==> config.mk <==
export PLATFORM = ihp-sg13g2
export DESIGN_NAME = paralelo_serial_tx_flat
export DESIGN_NICKNAME = d
export VERILOG_FILES = /design/src/rtl/paralelo_serial_tx_if.sv /design/src/rtl/paralelo_serial_tx.sv /design/src/flat_wrapper.sv
export SDC_FILE = /design/constraint.sdc
export NUM_CORES = 1
export LEC_CHECK = 0
export BUFFER_PORTS_ARGS = -buffer_cell sg13g2_buf_2
export CELL_PAD_IN_SITES_DETAIL_PLACEMENT = 0
export CELL_PAD_IN_SITES_GLOBAL_PLACEMENT = 2
export CORE_MARGIN = 20
export CORE_UTILIZATION = 40
export CTS_CLUSTER_DIAMETER = 30
export DETAILED_ROUTE_END_ITERATION = 12
export PLACE_DENSITY_LB_ADDON = 0.12
export SETUP_SLACK_MARGIN = 0.2
export SYNTH_ARGS = -nofsm -noshare
export SYNTH_HDL_FRONTEND = slang
export SYNTH_SLANG_ARGS = --single-unit
==> constraint.sdc <==
create_clock -name clk -period 1 [get_ports clk]
set_clock_uncertainty 0.1 [all_clocks]
set_input_delay 0 -clock clk [delete_from_list [all_inputs] [get_ports clk]]
set_output_delay 0 -clock clk [all_outputs]
set_load 0.005 [all_outputs]
==> src/rtl/paralelo_serial_tx_if.sv <==
// Link-layer symbol handshake between the link layer (master) and the
// parallel-to-serial stage (slave).
//   data_in   : 8-bit symbol offered by the link layer
//   valid_in  : data_in holds a symbol to send
//   ready_out : serializer can take a symbol this cycle
interface paralelo_serial_tx_if;
  localparam int unsigned DATA_W = 8;

  logic [DATA_W-1:0] data_in;
  logic              valid_in;
  logic              ready_out;

  modport master (output data_in, output valid_in, input ready_out);
  modport slave  (input data_in, input valid_in, output ready_out);
endinterface

==> src/rtl/paralelo_serial_tx.sv <==
// Parallel-to-serial stage of the transmit PHY. Takes 8-bit symbols over a
// valid/ready handshake and shifts them out MSB-first, one bit per clock.
// When no user byte is pending it sends IDLE_SYM so the downstream stage sees
// a gap-free stream of 8-bit aligned symbols.
// Ports:
//   clk        : bit clock, one serial bit per rising edge
//   reset      : asynchronous active-low reset
//   bus        : symbol handshake (slave side: data_in, valid_in, ready_out)
//   serial_out : serial bit stream, MSB first
//   sym_start  : high during bit 7 (first bit) of every symbol
//   is_data    : high for all 8 bits of a user symbol, low during IDLE_SYM
module paralelo_serial_tx #(
  parameter logic [7:0] IDLE_SYM = 8'hBC
) (
  input  logic                 clk,
  input  logic                 reset,
  paralelo_serial_tx_if.slave  bus,
  output logic                 serial_out,
  output logic                 sym_start,
  output logic                 is_data
);

  localparam int unsigned DATA_W = 8;
  localparam int unsigned CNT_W  = 3;
  localparam logic [CNT_W-1:0] LAST_BIT = CNT_W'(DATA_W - 1);

  typedef enum logic {
    ST_IDLE = 1'b0,
    ST_DATA = 1'b1
  } state_t;

  state_t             state_q, state_d;
  logic [CNT_W-1:0]   bit_cnt_q, bit_cnt_d;
  logic [DATA_W-1:0]  shift_q, shift_d;
  logic [DATA_W-1:0]  buf_data_q, buf_data_d;
  logic               buf_full_q, buf_full_d;
  logic               serial_d, sym_start_d, is_data_d, ready_d;
  logic               boundary_c;
  logic               accept_c;

  assign boundary_c = (bit_cnt_q == LAST_BIT);
  // ready_out low masks valid_in entirely, so an X on valid_in cannot leak in.
  assign accept_c   = bus.ready_out && bus.valid_in;

  // State register.
  always_ff @(posedge clk or negedge reset) begin
    if (!reset) begin
      state_q <= ST_IDLE;
    end else begin
      state_q <= state_d;
    end
  end

  // Next state: the symbol type is decided only at a boundary, from the
  // buffer occupancy seen before that edge.
  always_comb begin
    state_d = state_q;
    if (boundary_c) begin
      state_d = buf_full_q ? ST_DATA : ST_IDLE;
    end
  end

  // Next values of the datapath and registered outputs.
  always_comb begin
    bit_cnt_d   = bit_cnt_q + CNT_W'(1);
    shift_d     = {shift_q[DATA_W-2:0], shift_q[DATA_W-1]};
    serial_d    = shift_q[DATA_W-2];
    sym_start_d = 1'b0;
    is_data_d   = is_data;
    buf_data_d  = buf_data_q;
    buf_full_d  = buf_full_q;

    if (boundary_c) begin
      shift_d     = buf_full_q ? buf_data_q : IDLE_SYM;
      serial_d    = shift_d[DATA_W-1];
      sym_start_d = 1'b1;
      is_data_d   = (state_d == ST_DATA);
      buf_full_d  = 1'b0;
    end

    // An accept needs ready_out=1, i.e. an empty buffer, so it never
    // collides with a boundary load of a buffered byte.
    if (accept_c) begin
      buf_data_d = bus.data_in;
      buf_full_d = 1'b1;
    end

    ready_d = !buf_full_d;
  end

  // Datapath and output registers.
  always_ff @(posedge clk or negedge reset) begin
    if (!reset) begin
      bit_cnt_q     <= LAST_BIT;
      shift_q       <= IDLE_SYM;
      buf_data_q    <= '0;
      buf_full_q    <= 1'b0;
      serial_out    <= 1'b0;
      sym_start     <= 1'b0;
      is_data       <= 1'b0;
      bus.ready_out <= 1'b0;
    end else begin
      bit_cnt_q     <= bit_cnt_d;
      shift_q       <= shift_d;
      buf_data_q    <= buf_data_d;
      buf_full_q    <= buf_full_d;
      serial_out    <= serial_d;
      sym_start     <= sym_start_d;
      is_data       <= is_data_d;
      bus.ready_out <= ready_d;
    end
  end

endmodule

==> src/flat_wrapper.sv <==
// flat-port wrapper written by rule: the top's interface ports become plain ports
module paralelo_serial_tx_flat 
#(
  parameter logic [7:0] IDLE_SYM = 8'hBC
)
  (clk, reset, serial_out, sym_start, is_data, bus_data_in, bus_valid_in, bus_ready_out);
  paralelo_serial_tx_if bus_i ();
  input  logic clk;
  input  logic reset;
  output logic serial_out;
  output logic sym_start;
  output logic is_data;
  input wire logic [$bits(bus_i.data_in)-1:0] bus_data_in;
  input wire logic [$bits(bus_i.valid_in)-1:0] bus_valid_in;
  output wire logic [$bits(bus_i.ready_out)-1:0] bus_ready_out;
  assign bus_i.data_in = bus_data_in;
  assign bus_i.valid_in = bus_valid_in;
  assign bus_ready_out = bus_i.ready_out;
  paralelo_serial_tx #(.IDLE_SYM(IDLE_SYM)) u_core (.clk(clk), .reset(reset), .bus(bus_i), .serial_out(serial_out), .sym_start(sym_start), .is_data(is_data));
endmodule
==> results.toml, run 1 <==
[outcome]
status = "complete, no violations"

[timing]
hold_violations = 0
period_share_pct = 89.2
drv_fanout = 0
tightest_slew_ns = 0.235
finalSetupViolCount = 0
fmax_ghz = 1.12
relSlewSlack_pct = 90.6
period_needed_ns = 0.892
slew_viol_final = 0
grt_setup_unrepaired = "yes"
finalSetupTns_ns = 0

[clocking]
clk_pin_slew_ns = 0.07
insertion_delay_ns = 0.19
cts_root_buf = "buf_2"
cts_max_level = 2
cts.sinks = 24
cts_tree = "built"
cts_buffers = 5
clk_path_buf_depth = 2

[placed_design]
dp_cells = 87
detailed_place_hpwl_um = 1700
port_buffers = 14
routabilityCongestion = 0.505

[synthesis]
syn_inst = 68
netlist_area_mm2 = 0.00178
yosys_register_bits = 24
synthDistinctLibCells = 16
yosys_warnings = 1
syn-mean-instance-area_um2 = 26.1
yosysSeqAreaShare_pct = 66.2
syn_nets = 79

[layout]
final-instance-count-excl-fill = 106
fillers = 217
layout-drive-gt1-share_pct = 26.4
multi_input_area_um2 = 483
diodes = 0
ff_latch_area_mm2 = 0.00118
syn_to_final_growth_pct = 23.4
nNetsFinal = 119
final_util_pct = 54.7

[die]
rows = 16
die_y_um = 107
core-area_mm2 = 0.00401
die_area_mm2 = 0.0114
nWellTaps = 0
io_pins = 15
fp.dieW_um = 107
initial_core_util_pct = 44.3

[worst_setup_path]
path_buf_inv = 2
crit_chain = "or3_1, inv_8, buf_16, mux2_1"
startpoint_type = "flop"
worstSetupEndpointType = "flop"
crit_slowest_cell = "or3_1"
cp.required_ns = 0.99
cp_max_fo = 8
arrival_ns = 0.88
cpPeakStageDelay_ns = 0.21
cp_top_family = "simple AND/OR/NAND/NOR gates"
path_class = "reg2reg"

[power_and_ir_drop]
power_density_mw_per_mm2 = 997
ir_worst_vdd_v = 0.00467
p_leak_nw = 129
fin_total_pwr_mw = 2.19
p_seq_share_pct = 75.4
switchingPower_mw = 0.325
p_comb_share_pct = 11.5
p_clk_share_pct = 13.1
power.internal_mw = 1.86
p_sw_share_pct = 14.9

[drt]
drt_wl_total_um = 2450
firstDrtPassIters = 4
post_drt_wl_per_cell_um = 23.1
wl_metal4_um = 33
wl_metal3_um = 1170
vias_per_cell = 5.30
routed.top_layer = "Metal4"
drtAntennaViolNets = 0
drc = 0
drt_iter0_drc = 6
wl_metal2_um = 1240
vias = 562

[global_routing]
grt_overflow = 0
grt_use_total_pct = 3.49
grt_pass1_wl_um = 4010
grt_max_degree = 9
grt_pass1_vias = 653
antenna_found_initial = 0

[run]
cap_viol_max_count = 0

[worst_hold_path]
min_path_type = "in2async"
==> state kept, by name, summed over array words and instances, names as in the netlist <==
name and cells:
u_core.serial_out 1, u_core.bit_cnt_q 3, u_core.bus.ready_out 1, u_core.shift_q 8, u_core.buf_data_q 8, u_core.is_data 1, u_core.sym_start 1, u_core.buf_full_q 1
==> metrics by stage <==
stage	hold WS (ns)	setup WS [ns]	area (um^2)
after floorplan	-0.0166	0.123	1790
after global placement	0.0629	0.103	1920
after detailed placement	0.0652	0.0951	1920
after CTS	0.00663	0.0997	2180
after global routing	0.0102	0.0783	2190
final	0.0140	0.108	2190
==> power by group through the flow <==
stage	Sequential, mW	Combinational, mW	Clock (mW)
after global placement	1.67	0.225	0
after detailed placement	1.67	0.225	0
after CTS	1.65	0.254	0.295
after global routing	1.66	0.276	0.330
final	1.65	0.251	0.287
after floorplan	1.65	0.154	0
==> worst paths after layout <==
path / depth (start not counted) / slack, ns / to / start
max: 4 / 0.11 / u_core.shift_q[4] / u_core.bit_cnt_q[1]
max in group asynchronous: 2 / 0.39 / u_core.bit_cnt_q[2] / reset
min: 2 / 0.01 / u_core.buf_data_q[2] / reset
min in group clk: 2 / 0.21 / u_core.bit_cnt_q[2] / u_core.bit_cnt_q[2]
max reg2reg: 4 / 0.11 / u_core.shift_q[4] / u_core.bit_cnt_q[1]
min reg2reg: 2 / 0.21 / u_core.bit_cnt_q[2] / u_core.bit_cnt_q[2]
==> logic make-up after synthesis <==
kind of cell              after synthesis  share of synthesized area [%]
and+or+nand+nor                        12                           6.33
DFF                                    24                           66.2
AOI/OAI and AO/OA                       3                           1.63
buffers and inverters                  10                           6.64
muxes                                  18                           18.4
xor gates and xnor gates                1                          0.817
==> timing repair <==
| item | in CTS | in global routing |
|---|---|---|
| hold buffers | 10 | 0 |
| gates resized for setup | 3 | 1 |
| hold endpoints to repair | 15 | 0 |
| setup endpoints to repair | 18 | 13 |
| pin swaps | 2 | 2 |
| setup buffers | 3 | 1 |
| gates cloned | 0 | 0 |
==> routing by layer <==
metal,vias to the layer above,GRT usage (%)
Metal5,-,0
Metal3,3,5.64
Metal4,0,0
Metal1,320,-
Metal2,239,8.71
==> placed cells by master, fill, tap and decap left out, drive strengths merged <==
cell type and n:
a22oi 1, and2 3, buf 31, dfrbpq 24, dlygate4sd3 10, inv 7, mux2 18, nand2 2
nand2b 1, nor2b 5, o21ai 2, or3 1, xnor2 1
==> worst register-to-register path: cells and delay by family (launching register included) <==
kind                   cells  stage delay, ns
flip-flops                 1            0.20
buffers and inverters      2            0.12
AND/OR/NAND/NOR            1            0.21
multiplexers               1            0.15
==> area by class of cell <==
| class | instances | share of cell area [%] |
|---|---|---|
| Inverter | 7 | 2.32 |
| Clock buffer | 5 | 2.07 |
| Timing Repair Buffer | 36 | 19.8 |
| Sequential cell | 24 | 53.8 |
| Multi-Input combinational cell | 34 | 22.0 |
==> cells in the mapped netlist (all sizes together) <==
| cell type | instances | area share, % |
|---|---|---|
| xnor2 | 1 | 0.82 |
| nor2b | 5 | 2.6 |
| buf | 3 | 3.8 |
| mux2 | 18 | 18 |
| and2 | 3 | 1.5 |
| or3 | 1 | 0.72 |
| a22oi | 1 | 0.61 |
| nand2 | 2 | 1.0 |
| inv | 7 | 2.9 |
| dfrbpq | 24 | 66 |
| nand2b | 1 | 0.51 |
| o21ai | 2 | 1.0 |
Power figures use the tool's default switching activity.
==> run 2, diff against run 1 <==
--- a/config.mk
+++ b/config.mk
@@ -12,7 +12,7 @@
 export CORE_UTILIZATION = 40
 export CTS_CLUSTER_DIAMETER = 30
 export DETAILED_ROUTE_END_ITERATION = 12
-export PLACE_DENSITY_LB_ADDON = 0.12
+export PLACE_DENSITY_LB_ADDON = 0.1
 export SETUP_SLACK_MARGIN = 0.2
 export SYNTH_ARGS = -nofsm -noshare
 export SYNTH_HDL_FRONTEND = slang
==> results.toml, run 2 (synthesis results as in run 1) <==
[layout]
final-instance-count-excl-fill = 109
ff_latch_area_mm2 = 0.00118
largestRegisters = "u_core.buf_data_q (8), u_core.shift_q (8), u_core.bit_cnt_q (3)"
final_cell_mix = "dfrbpq_1, buf_2, mux2_1"
diodes = 0
layout-drive-gt1-share_pct = 24.8
fillers = 225
multi_input_area_um2 = 483
mostFrequentLayoutCell = "dfrbpq_1"
syn_to_final_growth_pct = 24.2
nNetsFinal = 122

[drt]
vias_per_cell = 5.23
firstDrtPassIters = 3
drtAntennaViolNets = 0
drc = 0
post_drt_wl_per_cell_um = 23.2
vias = 570
drt_iter0_drc = 24
drt_wl_total_um = 2530

[placed_design]
dp_cells = 86
port_buffers = 14
routabilityCongestion = 0.497
detailed_place_hpwl_um = 1750

[power_and_ir_drop]
p_leak_nw = 126
ir_worst_vdd_v = 0.00641
fin_total_pwr_mw = 2.18
power_density_mw_per_mm2 = 987

[global_routing]
grt_pass1_vias = 651
grt_pass1_wl_um = 4060
grt_overflow = 0
antenna_found_initial = 0
grt_use_total_pct = 3.59
grt_max_degree = 9

[clocking]
cts_tree = "built"
cts_buffers = 5
clk_path_buf_depth = 2
cts_root_buf = "buf_2"
clk_pin_slew_ns = 0.06
cts.sinks = 24
cts_max_level = 2
insertion_delay_ns = 0.20

[timing]
finalSetupViolCount = 0
period_share_pct = 89.8
finalSetupTns_ns = 0
grt_setup_unrepaired = "yes"
hold_violations = 0
whs_ns = 0.210
period_needed_ns = 0.898
fmax_ghz = 1.11
tightest_slew_ns = 0.218
drv_fanout = 0
relSlewSlack_pct = 91.3
slew_viol_final = 0

[worst_setup_path]
cp_top_family = "simple AND/OR/NAND/NOR gates"
worstSetupEndpointType = "flop"
cp.required_ns = 0.99
cp_max_fo = 4
path_class = "reg2reg"
crit_slowest_cell = "or3_1"
startpoint_type = "flop"
arrival_ns = 0.89
path_buf_inv = 2
cpPeakStageDelay_ns = 0.22
crit_chain = "or3_1, inv_8, buf_1, mux2_1"

[die]
fp.dieW_um = 107
rows = 16
nWellTaps = 0
initial_core_util_pct = 44.3
core-area_mm2 = 0.00401
die_area_mm2 = 0.0114
die_y_um = 107
io_pins = 15

[run]
cap_viol_max_count = 0

[worst_hold_path]
min_path_type = "reg2reg"

[outcome]
status = "complete, no violations"
==> run 2: changes by cell type in the layout (fill, tap and decap cells not counted) <==
| cell | change |
|---|---|
| buf_1 | +4 |
| buf_4 | -1 |
==> run 2: per-layer routing <==
metal | share of wire [%] | wire, um | track usage, % | up-vias
Metal4 | 0.32 | 8 | 0 | 0
Metal3 | 48 | 1230 | 6.00 | 4
Metal5 | 0 | 0 | 0 | -
Metal2 | 51 | 1290 | 8.67 | 243
Metal1 | - | - | - | 323
==> run 2: cell type report <==
cell class              instances  share of cell area, %
flip-flops and latches         24                   53.5
multi-input cells              34                   21.9
repair buffers                 39                   20.3
inverters                       7                   2.30
clock buffers                   5                   2.06
==> run 2: repair_timing <==
action                     4_1_cts  5_1_grt
gates resized for setup          3        0
setup endpoints to repair       16       19
cloned                           0        0
hold endpoints to repair        11        0
setup buffers                    5        3
pin swaps                        2        1
hold buffers                    10        0
==> run 2: worst reg2reg max path, stage by stage (launching register included) <==
cell	delay, ns
dfrbpq_2	0.20
or3_1	0.22
inv_8	0.05
buf_1	0.08
mux2_1	0.16
==> run 2: where the power goes <==
group          internal (mW)  switching [mW]
clock                  0.100           0.183
sequential              1.58          0.0601
combinational          0.176          0.0758
total                   1.86           0.319
==> run 2: final timing paths <==
check	endpoint	from	depth (start not counted)	slack, ns
worst max-delay path	u_core.shift_q[1]	u_core.bit_cnt_q[1]	4	0.10
worst min-delay path	u_core.shift_q[5]	u_core.shift_q[4]	1	0.21
worst max register to register	u_core.shift_q[1]	u_core.bit_cnt_q[1]	4	0.10
worst min register to register	u_core.shift_q[5]	u_core.shift_q[4]	1	0.21
max in group asynchronous	u_core.shift_q[4]	reset	3	0.28
min in group asynchronous	u_core.shift_q[7]	reset	2	0.24
==> run 2: metrics by stage <==
| stage | cell area, um^2 | utilization, % | setup WS (ns) |
|---|---|---|---|
| detailed placement | 1910 | 47.7 | 0.0962 |
| finish | 2210 | 55.1 | 0.102 |
| CTS | 2180 | 54.5 | 0.108 |
| global placement | 1910 | 47.7 | 0.108 |
| global route | 2210 | 55.1 | 0.0718 |
| floorplan | 1790 | - | 0.123 |
==> run 3, diff against run 2 <==
--- a/config.mk
+++ b/config.mk
@@ -13,7 +13,6 @@
 export CTS_CLUSTER_DIAMETER = 30
 export DETAILED_ROUTE_END_ITERATION = 12
 export PLACE_DENSITY_LB_ADDON = 0.1
-export SETUP_SLACK_MARGIN = 0.2
 export SYNTH_ARGS = -nofsm -noshare
 export SYNTH_HDL_FRONTEND = slang
 export SYNTH_SLANG_ARGS = --single-unit
==> results.toml, run 3 (synthesis results as in run 1) <==
[outcome]
status = "complete, no violations"

[drt]
drc = 0
firstDrtPassIters = 3
wl_metal2_um = 1360
vias_per_cell = 5.54
wl_metal3_um = 1090
drtAntennaViolNets = 0
wl_metal4_um = 10
post_drt_wl_per_cell_um = 24.4
vias = 560
drt_iter0_drc = 25
drt_wl_total_um = 2460

[run]
cap_viol_max_count = 0

[global_routing]
antenna_found_initial = 0
grt_pass1_vias = 641
grt_pass1_wl_um = 4150
grt_max_degree = 9
grt_use_total_pct = 3.56
grt_overflow = 0

[clocking]
postCtsSetupRepairBufs = 0
clk_path_buf_depth = 2
clk_pin_slew_ns = 0.07
cts_buffers = 5
ctsResizeCount = 0
cts_max_level = 2
cts.sinks = 24
insertion_delay_ns = 0.20
cts_tree = "built"
cts_root_buf = "buf_2"

[layout]
diodes = 0
fin_area_mm2 = 0.00212
syn_to_final_growth_pct = 19.4
final_cell_mix = "dfrbpq_1, buf_2, mux2_1"
layout-drive-gt1-share_pct = 23.8
ff_latch_area_mm2 = 0.00118
fillers = 215
largestRegisters = "u_core.buf_data_q (8), u_core.shift_q (8), u_core.bit_cnt_q (3)"
multi_input_area_um2 = 483
nNetsFinal = 114
mostFrequentLayoutCell = "dfrbpq_1"

[timing]
relSlewSlack_pct = 91.2
whs_ns = 0.195
fmax_ghz = 1.07
period_share_pct = 93.7
grt_setup_unrepaired = "no"
hold_violations = 0
drv_fanout = 0
finalSetupViolCount = 0
finalSetupTns_ns = 0
period_needed_ns = 0.937
tightest_slew_ns = 0.221
slew_viol_final = 0

[die]
die_y_um = 107
nWellTaps = 0
die_area_mm2 = 0.0114
initial_core_util_pct = 44.3
io_pins = 15
core-area_mm2 = 0.00401
fp.dieW_um = 107
rows = 16

[worst_hold_path]
holdPathStages = 1
min_path_type = "reg2reg"
min_to = "u_core.bit_cnt_q[1]"
worstHoldStart = "u_core.bit_cnt_q[1]"

[worst_setup_path]
r2r_cells = 4
r2r_end = "u_core.shift_q[0]"
crit_chain = "or3_1, inv_8, buf_8, mux2_1"
path_class = "reg2reg"
arrival_ns = 0.93
startpoint_type = "flop"
r2r-start = "u_core.bit_cnt_q[0]"
cp.required_ns = 0.99
crit_slowest_cell = "or3_1"
cpPeakStageDelay_ns = 0.23
worstSetupEndpointType = "flop"
reg2reg_slack_ns = 0.06
cp_max_fo = 7

[power_and_ir_drop]
power_density_mw_per_mm2 = 1030
p_leak_nw = 133
ir_worst_vdd_v = 0.00555

[placed_design]
port_buffers = 14
routabilityCongestion = 0.474
dpl-instance-area_mm2 = 0.00191
detailed_place_hpwl_um = 1820
## run 3: changes by cell type in the layout (fill, tap and decap cells not counted)
cell | previous run | this run
buf_1 | 11 | 4
dfrbpq_2 | 2 | 0
buf_2 | 21 | 20
buf_16 | 1 | 0
dfrbpq_1 | 22 | 24
buf_8 | 0 | 1
## run 3: timing repair
action | 4_1_cts | 5_1_grt
setup endpoints to repair | 0 | 0
hold buffers | 10 | 0
hold endpoints to repair | 13 | 0
## run 3: area by class of cell
cell class                      instances  share of cell area (%)
Inverter                                7                    2.40
Clock buffer                            5                    2.14
Multi-Input combinational cell         34                    22.8
Sequential cell                        24                    55.4
Timing Repair Buffer                   31                    17.3
## run 3: how the worst max path moves through the flow
stage / startpoint / cells after the start / endpoint / slack [ns]
after floorplan: u_core.bit_cnt_q[0] / 5 / u_core.serial_out / 0.12
after global placement: u_core.bit_cnt_q[0] / 4 / u_core.shift_q[0] / 0.08
after detailed placement: u_core.bit_cnt_q[0] / 4 / u_core.shift_q[0] / 0.06
after CTS: u_core.bit_cnt_q[0] / 4 / u_core.shift_q[0] / 0.06
after global routing: u_core.bit_cnt_q[0] / 4 / u_core.shift_q[0] / 0.001
final: u_core.bit_cnt_q[0] / 4 / u_core.shift_q[0] / 0.06
## run 3: worst max-delay path: cells and delay by family, from the launching register on
family / cells / cell delay (ns)
flip-flops: 1 / 0.22
AND/OR/NAND/NOR: 1 / 0.23
multiplexers: 1 / 0.16
buffers and inverters: 2 / 0.13
## run 3: per-stage QoR
stage / power, mW / std cells / setup WS (ns) / util, %
CTS: 2.20 / 101 / 0.0583 / 52.9
global placement: 1.89 / 86 / 0.0843 / 47.7
floorplan: 1.80 / 68 / 0.116 / -
global route: 2.27 / 101 / 0.00143 / 52.9
detailed placement: 1.90 / 86 / 0.0630 / 47.7
finish: 2.18 / 101 / 0.0628 / 52.9
## run 3: where the power goes
part           switching [mW]  total, mW  internal, mW
Sequential             0.0638       1.64          1.58
Combinational          0.0751      0.248         0.173
Clock                   0.187      0.287         0.100
Total                   0.326       2.18          1.85
## run 3: layer usage
layer   GRT usage (%)  share of wire [%]
Metal5              0                  0
Metal4              0               0.41
Metal3           5.80                 44
Metal2           8.80                 55
